**config.mk**
```make
export PLATFORM = ihp-sg13g2
export DESIGN_NAME = dlx_mem_interface
export DESIGN_NICKNAME = d
export VERILOG_FILES = /design/src/rtl/dlx_pkg.sv /design/src/rtl/dlx_mem_timeout.sv /design/src/rtl/dlx_mem_interface.sv
export SDC_FILE = /design/constraint.sdc
export NUM_CORES = 1
export LEC_CHECK = 0
export BUFFER_PORTS_ARGS = -buffer_cell sg13g2_buf_2
export CORE_UTILIZATION = 30
export CTS_CLUSTER_DIAMETER = 100
export DETAILED_ROUTE_END_ITERATION = 10
export PLACE_DENSITY = 0.56
export SLEW_MARGIN = 20
export SYNTH_ARGS = -nofsm -noshare
export SYNTH_HDL_FRONTEND = slang
export SYNTH_SLANG_ARGS = --single-unit
export TNS_END_PERCENT = 20
```
**constraint.sdc**
```tcl
create_clock -name Clock -period 2.55 [get_ports Clock]
set_input_delay 0.51 -clock Clock [delete_from_list [all_inputs] [get_ports Clock]]
set_output_delay 0.51 -clock Clock [all_outputs]
set_load 0.02 [all_outputs]
```
**src/rtl/dlx_pkg.sv**
```systemverilog
// dlx_pkg: definitions shared by the DLX memory-port stage and the
// multicycle control unit.
//   - mem_state_t : memory-port FSM state encoding
//   - OPC_*/FUNC_* : instruction field positions
//   - OP_*/FN_*    : DLX opcode and R-type function codes
//   - is_misaligned: word-alignment test on the two address LSBs
package dlx_pkg;

    typedef enum logic [1:0] {
        IDLE  = 2'b00,
        BUSY  = 2'b01,
        DONE  = 2'b10,
        ERROR = 2'b11
    } mem_state_t;

    // Instruction field positions
    localparam int OPC_HI  = 31;
    localparam int OPC_LO  = 26;
    localparam int FUNC_HI = 5;
    localparam int FUNC_LO = 0;

    // DLX opcodes
    localparam logic [5:0] OP_RTYPE = 6'h00;
    localparam logic [5:0] OP_J     = 6'h02;
    localparam logic [5:0] OP_JAL   = 6'h03;
    localparam logic [5:0] OP_BEQZ  = 6'h04;
    localparam logic [5:0] OP_BNEZ  = 6'h05;
    localparam logic [5:0] OP_ADDI  = 6'h08;
    localparam logic [5:0] OP_SUBI  = 6'h0A;
    localparam logic [5:0] OP_ANDI  = 6'h0C;
    localparam logic [5:0] OP_ORI   = 6'h0D;
    localparam logic [5:0] OP_LW    = 6'h23;
    localparam logic [5:0] OP_SW    = 6'h2B;

    // R-type function codes
    localparam logic [5:0] FN_ADD = 6'h20;
    localparam logic [5:0] FN_SUB = 6'h22;
    localparam logic [5:0] FN_AND = 6'h24;
    localparam logic [5:0] FN_OR  = 6'h25;
    localparam logic [5:0] FN_XOR = 6'h26;
    localparam logic [5:0] FN_SLT = 6'h2A;

    // A word access must have its two low address bits clear.
    function automatic logic is_misaligned(input logic [1:0] lsb);
        return lsb != 2'b00;
    endfunction

endpackage

```
**src/rtl/dlx_mem_timeout.sv**
```systemverilog
// dlx_mem_timeout: wait-state counter for a memory access in flight.
// Ports:
//   clk     in  clock, rising edge
//   reset_n in  synchronous active-low reset
//   clr     in  force the count to zero
//   en      in  count one more cycle without completion
//   expire  out high when this enabled cycle brings the count to TIMEOUT
module dlx_mem_timeout #(
    parameter int TIMEOUT = 255,
    parameter int TO_W    = 8
) (
    input  logic clk,
    input  logic reset_n,
    input  logic clr,
    input  logic en,
    output logic expire
);

    logic [TO_W-1:0] count_reg;

    // Flag on the cycle whose increment would reach TIMEOUT, so the
    // caller can leave on the same edge the count gets there.
    assign expire = en && (count_reg == TO_W'(TIMEOUT - 1));

    always_ff @(posedge clk) begin
        if (!reset_n) begin
            count_reg <= '0;
        end else if (clr) begin
            count_reg <= '0;
        end else if (en) begin
            count_reg <= count_reg + 1'b1;
        end
    end

endmodule

```
**src/rtl/dlx_mem_interface.sv**
```systemverilog
// dlx_mem_interface: memory-port stage behind the multicycle DLX control.
// Muxes PC/ALUOut onto a req/ack memory bus, captures read data into IR or
// MDR, stalls the control unit while an access is in flight and raises a
// sticky BusError on misaligned, conflicting or timed-out accesses.
// Ports:
//   Clock, Reset_n               clock / synchronous active-low reset
//   MemRead, MemWrite, IorD,
//   IRWrite                      control-unit access signals
//   PC, ALUOut, WriteData        address sources and store data
//   Instr, Opcode, Func, MDR     captured instruction / data
//   Stall, BusError              status back to the control unit
//   mem_addr, mem_wdata,
//   mem_req, mem_we              external bus request
//   mem_ack, mem_rdata           external bus completion
module dlx_mem_interface
    import dlx_pkg::*;
#(
    parameter int DATA_W      = 32,
    parameter int ADDR_W      = 32,
    parameter int TIMEOUT     = 255,
    parameter int TO_W        = 8,
    parameter int ALIGN_CHECK = 1
) (
    input  logic              Clock,
    input  logic              Reset_n,
    input  logic              MemRead,
    input  logic              MemWrite,
    input  logic              IorD,
    input  logic              IRWrite,
    input  logic [ADDR_W-1:0] PC,
    input  logic [ADDR_W-1:0] ALUOut,
    input  logic [DATA_W-1:0] WriteData,
    output logic [DATA_W-1:0] Instr,
    output logic [5:0]        Opcode,
    output logic [5:0]        Func,
    output logic [DATA_W-1:0] MDR,
    output logic              Stall,
    output logic              BusError,
    output logic [ADDR_W-1:0] mem_addr,
    output logic [DATA_W-1:0] mem_wdata,
    output logic              mem_req,
    output logic              mem_we,
    input  logic              mem_ack,
    input  logic [DATA_W-1:0] mem_rdata
);

    mem_state_t        state_reg;
    logic [DATA_W-1:0] instr_reg;
    logic [DATA_W-1:0] mdr_reg;
    logic [ADDR_W-1:0] mem_addr_reg;
    logic [DATA_W-1:0] mem_wdata_reg;
    logic              mem_req_reg;
    logic              mem_we_reg;
    logic              bus_error_reg;
    logic              to_ir_reg;

    logic              req;
    logic              conflict;
    logic              bad_align;
    logic [ADDR_W-1:0] sel_addr;
    logic              to_clr;
    logic              to_en;
    logic              to_expire;

    assign req       = MemRead | MemWrite;
    assign conflict  = MemRead & MemWrite;
    assign sel_addr  = IorD ? ALUOut : PC;
    assign bad_align = (ALIGN_CHECK != 0) && is_misaligned(sel_addr[1:0]);

    // Counter is held at zero while idle, so every access starts from 0.
    assign to_clr = (state_reg == IDLE);
    assign to_en  = (state_reg == BUSY) && !mem_ack;

    dlx_mem_timeout #(
        .TIMEOUT (TIMEOUT),
        .TO_W    (TO_W)
    ) u_timeout (
        .clk     (Clock),
        .reset_n (Reset_n),
        .clr     (to_clr),
        .en      (to_en),
        .expire  (to_expire)
    );

    always_ff @(posedge Clock) begin
        if (!Reset_n) begin
            state_reg     <= IDLE;
            instr_reg     <= '0;
            mdr_reg       <= '0;
            mem_addr_reg  <= '0;
            mem_wdata_reg <= '0;
            mem_req_reg   <= 1'b0;
            mem_we_reg    <= 1'b0;
            bus_error_reg <= 1'b0;
            to_ir_reg     <= 1'b0;
        end else begin
            case (state_reg)
                IDLE: begin
                    if (req) begin
                        mem_addr_reg  <= sel_addr;
                        mem_wdata_reg <= WriteData;
                        mem_we_reg    <= MemWrite;
                        to_ir_reg     <= IRWrite;
                        // A bad access never reaches the bus.
                        if (conflict || bad_align) begin
                            state_reg     <= ERROR;
                            bus_error_reg <= 1'b1;
                        end else begin
                            state_reg   <= BUSY;
                            mem_req_reg <= 1'b1;
                        end
                    end
                end
                BUSY: begin
                    // Completion wins over a timeout on the same cycle.
                    if (mem_ack) begin
                        if (!mem_we_reg) begin
                            if (to_ir_reg) begin
                                instr_reg <= mem_rdata;
                            end else begin
                                mdr_reg <= mem_rdata;
                            end
                        end
                        mem_req_reg <= 1'b0;
                        state_reg   <= DONE;
                    end else if (to_expire) begin
                        mem_req_reg   <= 1'b0;
                        bus_error_reg <= 1'b1;
                        state_reg     <= ERROR;
                    end
                end
                // The control's request is still asserted here; do not
                // re-sample it or the same access would repeat.
                DONE:    state_reg <= IDLE;
                ERROR:   state_reg <= ERROR;
                default: state_reg <= IDLE;
            endcase
        end
    end

    // Stall is combinational in IDLE so the control holds in the very
    // cycle it raises a request.
    always_comb begin
        Stall = 1'b0;
        case (state_reg)
            IDLE:    Stall = req;
            BUSY:    Stall = 1'b1;
            DONE:    Stall = 1'b0;
            ERROR:   Stall = 1'b1;
            default: Stall = 1'b0;
        endcase
    end

    assign Instr     = instr_reg;
    assign Opcode    = instr_reg[OPC_HI:OPC_LO];
    assign Func      = instr_reg[FUNC_HI:FUNC_LO];
    assign MDR       = mdr_reg;
    assign BusError  = bus_error_reg;
    assign mem_addr  = mem_addr_reg;
    assign mem_wdata = mem_wdata_reg;
    assign mem_req   = mem_req_reg;
    assign mem_we    = mem_we_reg;

endmodule

```
### Word level (Yosys, flattened, before mapping)

Cells that the tools add are included.

* add/subtract/negate cells: 1
* eq/ne operators: 10
* mux-type cells: 17
* bitwise logic cells: 5
* reduce and logical (&&, ||, !) cells: 15

Operators with widths (number)
* 2-to-1 mux 32 bit: 1
* AND reduction 4 bit: 3
* adder 8 x 1 -> 8 bit (second input constant): 1
* equality test 8 bit (second input constant): 1
* 2-to-1 mux 1 bit: 8
* 2-to-1 mux 2 bit: 4
* != test 2 bit (second input constant): 4
* case mux 2 bit (4 select lines): 1
* AND reduction 5 bit: 1
* equality test 2 bit (second input constant): 2
* case mux 1 bit (2 select lines): 2
* AND reduction 2 bit: 2
* nonzero test 2 bit: 2
* OR reduction 2 bit: 2
* != test 3 bit (second input constant): 1
* NOT 1 bit: 3
* case mux 1 bit (3 select lines): 1
* equality test 2 x 1 -> 1 bit (second input constant): 1
* logical AND 1 bit: 2
* zero test 2 bit: 1
* != test 2 x 1 -> 1 bit (second input constant): 1
* bitwise AND 1 bit: 1
* zero test 1 bit: 1
* logical OR 1 bit: 1
* OR 1 bit: 1

* bits in registers: 142
* bits of input ports: 135
* word-level logic and storage cells: 58

### Depth between registers and ports, before layout

Gate-level depths: netlist of the first run.

* depth in word-level cells: 6
* mapped depth: 8
* depth with buffers taken out: 4

### By module

From an unflattened synthesis of the first run, not the netlist that was laid out.

* cell total of the unflattened synthesis: 549
* area total of the unflattened synthesis: 12201.8 sq um

Modules (own cells, without submodules)
* dlx_mem_interface: instances 1, cells each 507, area an instance 11465.2 sq um, sequential area each 6564.5 sq um
* dlx_mem_timeout: instances 1, cells each 42, area an instance 736.6 sq um, sequential area each 391.9 sq um

### Least setup slack after synthesis of the first run

No wires, ideal clock.

* path type: input-to-output
* start: in MemWrite
* end: out Stall
* arrival: 1.097 ns
* data required time: 2.040 ns
* path slack: 0.943 ns
* stages on the path: 6
* buffers on the path: 3
* cells stage by stage: or2_1 -> nand2_1 -> buf_2 -> buf_4 -> buf_2 -> nand2b_1

* cells in the longest elaborated chain, start to end: 2

Ends and longest elaborated chain
* start, declared: RTL line dlx_mem_interface.sv:27 `input logic MemWrite,`
* OR 1 bit: RTL line dlx_mem_interface.sv:65 `assign req = MemRead | MemWrite;`
* case mux 1 bit (3 select lines): RTL line dlx_mem_interface.sv:145 `case (state_reg)`
* end, declared: RTL line dlx_mem_interface.sv:37 `output logic Stall,`

No other way between the ends.

### Final worst setup path of the first run

* start: reg state_reg[0]
* end: out Stall

* cells in the longest elaborated chain, start to end: 3
* elaborated cells between the ends (all ways): 6
* classes of those cells: eq/ne: 3; mux: 1; reduce/logical: 2

Ends and longest elaborated chain
* start, declared: RTL line dlx_mem_interface.sv:47 `mem_state_t state_reg;`
* start signal, assigned: RTL line dlx_mem_interface.sv:87 `state_reg <= IDLE;`
* start signal, assigned: RTL line dlx_mem_interface.sv:106 `state_reg <= ERROR;`
* start signal, assigned: RTL line dlx_mem_interface.sv:109 `state_reg <= BUSY;`
* equality test 2 x 1 -> 1 bit / equality test 2 bit (equally long branches): RTL line dlx_mem_interface.sv:145
* OR reduction 2 bit (no source line)
* case mux 1 bit (3 select lines) *: RTL line dlx_mem_interface.sv:145

Every way passes the cells marked *; elsewhere a longest branch is shown, timed or not.

==> results of run 1 <==
[final cells by class]
| cell class | instances | area [sq um] |
|---|---|---|
| Tie cell | 142 | 1030 |
| Clock inverter | 14 | 76.2 |
| Clock buffer | 49 | 1500 |
| Timing Repair Buffer | 344 | 3010 |
| Inverter | 8 | 43.5 |
| Fill cell | 2485 | 22300 |
| Multi-Input combinational cell | 450 | 4440 |
| Sequential cell | 142 | 6960 |
[logic make-up (layout without fill, tap and decap cells)]
family                    Yosys count  after routing
buffers and inverters              73            415
DFF                               142            142
other                               1            142
and+or+nand+nor                   296            296
AOI/OAI and AO/OA                  87             87
muxes                              64             64
xor gates and xnor gates            3              3
[synth_stat cells (all sizes together), types with 8 or more instances]
cell	instances
buf	65
mux2	64
a21oi	72
inv	8
dfrbpq	142
nor3	35
nand2b	34
and2	34
o21ai	9
nand2	104
nor2	72
[metrics by stage]
| step | util [%] | instance area (sq um) |
|---|---|---|
| after floorplan | - | 13100 |
| after detailed placement | 39.3 | 15500 |
| after global placement | 39.3 | 15500 |
| after global routing | 43.4 | 17100 |
| final | 43.4 | 17100 |
| after CTS | 43.4 | 17100 |
[per-layer routing]
| metal | up-vias | GRT usage (%) | wire (um) |
|---|---|---|---|
| Metal1 | 3110 | - | - |
| Metal2 | 2485 | 17.5 | 16500 |
| Metal3 | 36 | 10.7 | 12200 |
| Metal4 | 0 | 0 | 439 |
| Metal5 | - | 0 | 0 |
[how the worst max path moves through the flow]
| stage | cells past startpoint | start | endpoint |
|---|---|---|---|
| final | 5 | state_reg[0] | Stall |
| after global routing | 8 | state_reg[0] | MDR[25] |
| after CTS | 5 | state_reg[0] | Stall |
| after detailed placement | 8 | mem_ack | MDR[5] |
| after global placement | 8 | mem_ack | MDR[28] |
| after floorplan | 6 | MemWrite | Stall |
[worst max-delay path, cell delays in order, from the launching register on]
cell and delay, ps:
dfrbpq_1 190, buf_1 130, nor2_2 120, nand2_1 190, nand2b_1 80, buf_2 120
[power by group through the flow]
stage,Clock [mW],Sequential [mW],Combinational [mW]
2_1_floorplan,0,3.37,0.322
3_3_place_gp,0,3.30,0.670
3_5_place_dp,0,3.30,0.671
4_1_cts,2.76,3.28,0.673
5_1_grt,2.88,3.29,0.741
6_report,2.71,3.27,0.663
==> results_dict.tcl, run 1 <==
set metrics [dict create \
    total_power_mw 6.65 \
    tritoncts_num_sinks 142 \
    highest_fanout_seen_on_the_critical_path 7 \
    root_buf_cell "buf_8" \
    dp_cells 1086 \
    leading_cell_types_in_the_layout_fill_and_taps_excluded "buf_2, dfrbpq_1, tiehi" \
    pin_count 279 \
    tritoncts "built" \
    finalCritPeriodShare_pct 67.3 \
    p_int_mw 5.37 \
    instances_no_fill 1149 \
    flop_and_latch_count_out_of_synthesis 142 \
    switching_share_pct 19.2 \
    cts_htree_levels 5 \
    slew_violations 0 \
    floorplan.rows 52 \
    synth_compound_area_share_pct 6.68 \
    rr_endpoint "MDR[28]" \
    fin_tns_setup_ps 0 \
    synthesis.area_sq_mm 0.0121 \
    ir_drop_mv 7.54 \
    antenna_found_initial 0 \
    worstMarginPinSlew_ps 409 \
    clock_group_share_of_total_power_pct 40.8 \
    seq_area_frac_synth_pct 57.5 \
    wl_um 29200 \
    antenna_violating_nets_post_route 0 \
    power.density_mw_per_mm2 390 \
    numPortBuffers 278 \
    hold_class "flop to flop" \
    worst-endpoint-arrival_ps 1210 \
    post_synth_and_or_nand_nor_area_fraction_pct 20.0 \
    synth_mux_area_share_pct 9.59 \
    die_w_um 236 \
    grt_util_all_layers_pct 6.88 \
    top_ff_cell_synth "dfrbpq_1" \
    finish.net_count 1272 \
    detail_route.wl_per_cell_um 25.4 \
    critical_hold_path_startpoint "mem_wdata[11]" \
    synth_cells 666 \
    synth.lib_cells_used.distinct 30 \
    cts_hold_repair.buffers 0 \
    whs_ps 295 \
    final.min_clock_period_ps 1720 \
    core_area_sq_mm 0.0393 \
    number_of_global_route_vias_before_repair 6085 \
    post-cts-setup-buffer-count 0 \
    critical_path_required_ps 2040 \
    fanout_violations 1 \
    layout_setup_ws_ps 835 \
    cts_resized 0 \
    timing.max_cap.violations 0 \
    power.sequential.fraction_pct 49.3 \
    n_antenna_cell 0 \
    main_combinational_cell_family_by_area_after_synthesis "simple AND/OR/NAND/NOR gates" \
    via_count_of_the_routed_design 5631 \
    worst-r2r-cell-count 8 \
    final_routed_drc_violation_total 0 \
    grt_start_max_net_pins 17 \
    global_route_wire_length_before_repair_um 43200 \
    outcome "complete, but fails checks" \
    worst_r2r_startpoint "state_reg[0]" \
    regToRegSetupSlack_ps 900 \
    final_layout_size_suffix_gt1_share_pct 29.2 \
    number_of_iterations_in_the_first_detailed_routing_pass 4 \
    criticalPathCategory "flop to primary output" \
    max_slew_margin_pct 83.7 \
    static-leakage-power_nw 1480 \
    violations "max-fanout violations" \
    cp-end-kind "primary output" \
    area_growth_pct 40.9 \
    share_comb_of_total_power_pct 10.0 \
    worst_skew_pair.late_latency_ps 370 \
    gp_congestion 0.543 \
    tap-cell-count 0 \
    hpwl_um 23500 \
    setup.worst_path.start_class "flop" \
    timing_hold_violations_final 0 \
    highest_achievable_clock_rate_mhz 583 \
    chipHeight_um 236 \
    hold-path-endpoint "mem_wdata[11]" \
    netlist.top_cell.by_area "dfrbpq_1" \
    synth_top_area_share_pct 57.5 \
    grt_overflow_total 0 \
    cts-buffers-inserted 49 \
    via_per_inst 4.90 \
    synthXorXnorAreaFrac_pct 0.360 \
    synth.avg_cell_area_sq_um 18.2 \
    cts.path.max_buffers 3 \
    detailedPlace.worstSlack_ps 634 \
    synthesis.yosys.warnings 1 \
    worst_clk_skew_ps 4.20 \
    final-setup-viol-count 0 \
    worst_hold_path.num_cells 2 \
    die_area_sq_mm 0.0556 \
    p_switching_mw 1.28 \
    grt_setup_unrepaired "no" \
    netlist_top_cells_area "dfrbpq_1, mux2_1, nand2_1, a21oi_1, nor2_1" \
    cts.clk_slew.worst_paths_ps 30 \
    drt_iter0_markers 206 \
    final_common_cell "buf_2" \
    start_util_pct 30.8 \
]
No activity file was read; power rests on OpenSTA's default activity.
==> run 2, diff against run 1 <==
Settings changed: PLACE_DENSITY 0.56 to 0.58.
Clock period 2.55 ns to 1.5 ns, I/O delays scaled along.
==> results_dict.tcl, run 2 (same netlist as run 1, synthesis figures left out) <==
set metrics [dict create \
    outcome "complete, but fails checks" \
    violations "max-fanout violations" \
    cts-buffers-inserted 49 \
    grt_util_all_layers_pct 6.92 \
    cts.path.max_buffers 3 \
    tap-cell-count 0 \
    finish.net_count 1288 \
    cts_hold_repair.buffers 0 \
    highest_fanout_seen_on_the_critical_path 6 \
    static-leakage-power_nw 1480 \
    total_power_mw 11.3 \
    final.min_clock_period_ps 1400 \
    power.density_mw_per_mm2 657 \
    cts.clk_slew.worst_paths_ps 30 \
    tritoncts "built" \
    fanout_violations 1 \
    metal4WireLength_um 129 \
    hold_class "primary input to flop" \
    fin_tns_setup_ps 0 \
    grt_overflow_total 0 \
    whs_ps 103 \
    criticalPathCategory "flop to primary output" \
    final_layout_size_suffix_gt1_share_pct 29.8 \
    final_design_area_no_fill_sq_mm 0.0173 \
    critical-path-slowest-cell "dfrbpq_1" \
    antenna_violating_nets_post_route 0 \
    worst_clk_skew_ps 5.14 \
    place_area_sq_mm 0.0157 \
    metal3_routed_wirelength_um 12200 \
    max_slew_margin_pct 84.8 \
    die_w_um 236 \
    worst-endpoint-arrival_ps 1100 \
    worst_r2r_startpoint "state_reg[1]" \
    grt_start_max_net_pins 17 \
    cp-end-kind "primary output" \
    final_common_cell "buf_2" \
    pin_count 279 \
    finalCritPeriodShare_pct 93.6 \
    timing_hold_violations_final 0 \
    critical_hold_path_startpoint "WriteData[20]" \
    final-setup-viol-count 0 \
    setup.worst_path.start_class "flop" \
    layout_setup_ws_ps 95.8 \
    wl_um 29500 \
    timing.critical_path.cells "buf_1, nor2_2, nand2_2, nand2b_1, buf_2" \
    global_route_wire_length_before_repair_um 44000 \
    detail_route.wl_per_cell_um 25.4 \
    numPortBuffers 278 \
    hpwl_um 23900 \
    tritoncts_num_sinks 142 \
    floorplan.rows 52 \
    start_util_pct 30.8 \
    root_buf_cell "buf_8" \
    area_growth_pct 42.7 \
    timing.max_cap.violations 0 \
    leading_cell_types_in_the_layout_fill_and_taps_excluded "buf_2, dfrbpq_1, tiehi" \
    critPathMaxStageDelay_ps 190 \
    slew_violations 0 \
    worst_skew_pair.late_latency_ps 360 \
    highest_achievable_clock_rate_mhz 712 \
    via_count_of_the_routed_design 5714 \
    gp_congestion 0.548 \
    core_area_sq_mm 0.0393 \
    critical_path_origin "state_reg[0]" \
    number_of_global_route_vias_before_repair 6219 \
    n_antenna_cell 0 \
    detailedPlace.worstSlack_ps 47.1 \
    routedLengthmetal2_um 17200 \
    chipHeight_um 236 \
    critical_path_required_ps 1200 \
    cts_htree_levels 5 \
    worstMarginPinSlew_ps 381 \
    drt_iter0_markers 273 \
    ir_drop_mv 9.69 \
    antenna_found_initial 0 \
    via_per_inst 4.90 \
    die_area_sq_mm 0.0556 \
    number_of_iterations_in_the_first_detailed_routing_pass 4 \
    final_routed_drc_violation_total 0 \
]
==> run 2: cell type report <==
class,count,area (sq um)
clock buffers,49,1500
clock inverters,14,76.2
fillers,2416,22100
inverters,8,43.5
multi-input cells,450,4440
flip-flops and latches,142,6960
tie cells,142,1030
repair buffers,360,3220
==> run 2: critical path: cells and delay by family, from the launching register on <==
family,cells,cell delay (ps)
and+or+nand+nor,3,300
DFF,1,190
buffers and inverters,2,250
==> run 2: layer usage <==
layer	vias to the layer above	share of wire, %	GRT usage, %
Metal5	-	0	0
Metal2	2532	58	17.5
Metal1	3150	-	-
Metal4	0	0.44	0
Metal3	32	41	10.8
==> run 2: path summary, 6_finish.rpt <==
kind                                      end  slack [ps]  cells past startpoint
worst min register to register  mem_wdata[11]         290                      2
worst min-delay path            mem_wdata[20]         100                      3
worst max-delay path                    Stall         100                      5
worst max register to register        MDR[17]         190                      6
==> run 2: through the flow <==
| stage | instances | utilization [%] |
|---|---|---|
| after CTS | 1162 | 43.8 |
| final | 1165 | 43.9 |
| after floorplan | 807 | - |
| after detailed placement | 1099 | 39.8 |
| after global routing | 1165 | 43.9 |
| after global placement | 1099 | 39.8 |
==> run 2: report_power, final <==
group          total, mW  switching (mW)  internal (mW)
Clock               4.59            1.40           3.19
Combinational       1.19           0.679          0.507
Sequential          5.57          0.0932           5.47
==> run 2: what timing repair did <==
item                                   CTS  global route
pin swaps                                0             1
setup endpoints to repair                1             1
resized for setup                        1             0
endpoints found under the hold margin    0             0
setup buffers                            0             3
==> run 3, diff against run 2 <==
Settings changed: CTS_CLUSTER_SIZE from default to 6, SYNTH_HIERARCHICAL from default to 1.
==> results_dict.tcl, run 3 <==
set metrics [dict create \
    final_routed_drc_violation_total 0 \
    numPortBuffers 278 \
    fanout_violations 1 \
    post-cts-setup-buffer-count 0 \
    rr_endpoint "mem_req" \
    synth.avg_cell_area_sq_um 22.2 \
    pin_count 279 \
    worst-endpoint-arrival_ps 1580 \
    global_route_wire_length_before_repair_um 39100 \
    number_of_iterations_in_the_first_detailed_routing_pass 4 \
    synthesis.area_sq_mm 0.0122 \
    static-leakage-power_nw 1500 \
    outcome "complete, but fails checks" \
    die_area_sq_mm 0.0560 \
    highest_fanout_seen_on_the_critical_path 6 \
    antenna_violating_nets_post_route 0 \
    n_antenna_cell 0 \
    tritoncts_num_sinks 142 \
    grt_start_max_net_pins 17 \
    timing.max_cap.violations 0 \
    final.min_clock_period_ps 1340 \
    leading_cell_types_in_the_layout_fill_and_taps_excluded "buf_2, mux2_1, dfrbpq_1, tiehi, and2_1" \
    flop_and_latch_count_out_of_synthesis 142 \
    detail_route.wl_per_cell_um 25.7 \
    finish.net_count 1165 \
    place_area_sq_mm 0.0159 \
    seq_area_frac_synth_pct 57.0 \
    max_slew_margin_pct 85.0 \
    critical_hold_path_startpoint "Reset_n" \
    netlist_top_cells_area "dfrbpq_1, mux2_1, and2_1, buf_1, buf_4" \
    cts.path.max_buffers 3 \
    grt_util_all_layers_pct 6.18 \
    regToRegSetupSlack_ps 160 \
    filler_cell_count 2365 \
    total_power_mw 11.5 \
    worstMarginPinSlew_ps 375 \
    synth.lib_cells_used.distinct 30 \
    power.density_mw_per_mm2 658 \
    core_area_sq_mm 0.0395 \
    top_ff_cell_synth "dfrbpq_1" \
    cts-buffers-inserted 49 \
    synthesis.yosys.warnings 4 \
    synth.cells.most_frequent "mux2_1, dfrbpq_1, and2_1" \
    timing_hold_violations_final 0 \
    die_w_um 237 \
    floorplan.rows 52 \
    hold-path-endpoint "mem_we" \
    area_growth_pct 43.6 \
    criticalPathCategory "flop to flop" \
    worst_clk_skew_ps 6.96 \
    grt_setup_unrepaired "no" \
    critical_path_required_ps 1740 \
    final_design_area_no_fill_sq_mm 0.0175 \
    start_util_pct 30.9 \
    final_layout_size_suffix_gt1_share_pct 34.3 \
    synth_cells 549 \
    worst_skew_pair.late_latency_ps 370 \
    fin_tns_setup_ps 0 \
    yosys.cell_count.top_type "mux2_1" \
    tritoncts "built" \
    highest_achievable_clock_rate_mhz 744 \
    cts_resized 0 \
    netlist.top_cell.by_area "dfrbpq_1" \
    worst_r2r_startpoint "state_reg[1]" \
    cp-end-kind "flop" \
    ir_drop_mv 14.2 \
    tap-cell-count 0 \
    synth_top_area_share_pct 57.0 \
    cts.clk_slew.worst_paths_ps 30 \
    worst_hold_path.num_cells 2 \
    worst-r2r-cell-count 8 \
    gp_congestion 0.539 \
    antenna_found_initial 0 \
    root_buf_cell "buf_8" \
    via_per_inst 4.74 \
    chipHeight_um 237 \
    violations "max-fanout violations" \
    grt_overflow_total 0 \
    via_count_of_the_routed_design 4942 \
    hold_class "primary input to flop" \
    finalCritPeriodShare_pct 89.5 \
    cts_htree_levels 5 \
    number_of_global_route_vias_before_repair 5630 \
    cts_hold_repair.buffers 0 \
    final-setup-viol-count 0 \
    drt_iter0_markers 130 \
    wl_um 26800 \
    setup.worst_path.start_class "flop" \
    slew_violations 0 \
    final_common_cell "buf_2" \
    hpwl_um 21600 \
]
run 3: cell types whose count changed in the layout (fill, tap and decap cells not counted), moves of 33 or more:
cell     before  now
nor2_1       71    9
nor3_1       35    2
and2_1       34  130
a21oi_1      72    7
nand2_1     103    4
mux2_1       64  161
run 3: where the power goes:
group	internal, mW	switching, mW
clock	3.19	1.37
combinational	0.795	0.609
sequential	5.47	0.0926
total	9.45	2.07
run 3: cell families (layout without fill, tap and decap cells):
| kind of cell | Yosys count | count (layout) | share of synthesized area (%) |
|---|---|---|---|
| XOR/XNOR | 4 | 4 | 0.476 |
| buffers and inverters | 53 | 406 | 4.18 |
| multiplexers | 161 | 161 | 23.9 |
| AND/OR/NAND/NOR | 169 | 169 | 12.8 |
| flip-flops | 142 | 142 | 57.0 |
| other | 2 | 142 | 0.119 |
| AO/OA/AOI/OAI | 18 | 18 | 1.44 |
run 3: layer usage:
| layer | track usage [%] | up-vias | routed length [um] |
|---|---|---|---|
| Metal5 | 0 | - | 0 |
| Metal4 | 0 | 0 | 136 |
| Metal3 | 10.8 | 16 | 12700 |
| Metal2 | 14.2 | 2127 | 14000 |
| Metal1 | - | 2799 | - |
run 3: cell type report:
| type | instances | area (sq um) | share of cell area, % |
|---|---|---|---|
| inverter | 6 | 45.4 | 0.259 |
| tie | 142 | 1030 | 5.88 |
| timing repair buffer | 337 | 3180 | 18.1 |
| sequential | 142 | 6960 | 39.7 |
| clock buffer | 49 | 1500 | 8.59 |
| clock inverter | 14 | 76.2 | 0.435 |
| multi-input combinational | 352 | 4730 | 27.0 |
run 3: through the flow:
step | std cells | setup WS (ps) | util (%) | hold slack [ps]
2_1_floorplan | 689 | 101 | - | 290
3_3_place_gp | 979 | 102 | 40.3 | 279
3_5_place_dp | 979 | 126 | 40.3 | 281
4_1_cts | 1042 | 128 | 44.3 | 115
5_1_grt | 1042 | 20.5 | 44.3 | 124
6_report | 1042 | 157 | 44.3 | 145
run 3: worst max path at each step:
| stage | end | from | cells past startpoint |
|---|---|---|---|
| after floorplan | mem_req | state_reg[1] | 9 |
| after global placement | MDR[17] | mem_ack | 7 |
| after detailed placement | MDR[12] | mem_ack | 7 |
| after CTS | mem_req | state_reg[1] | 8 |
| after global routing | mem_req | state_reg[1] | 8 |
| final | mem_req | state_reg[1] | 8 |
run 3: worst max-delay path, stage by stage, from the launching register on:
cell and delay (ps):
dfrbpq_1 220, nand2b_2 160, nor2_1 100, nand4_1 200, nor3_2 150, nor2b_1 70
a21oi_1 110, nand4_1 130, a21oi_1 90
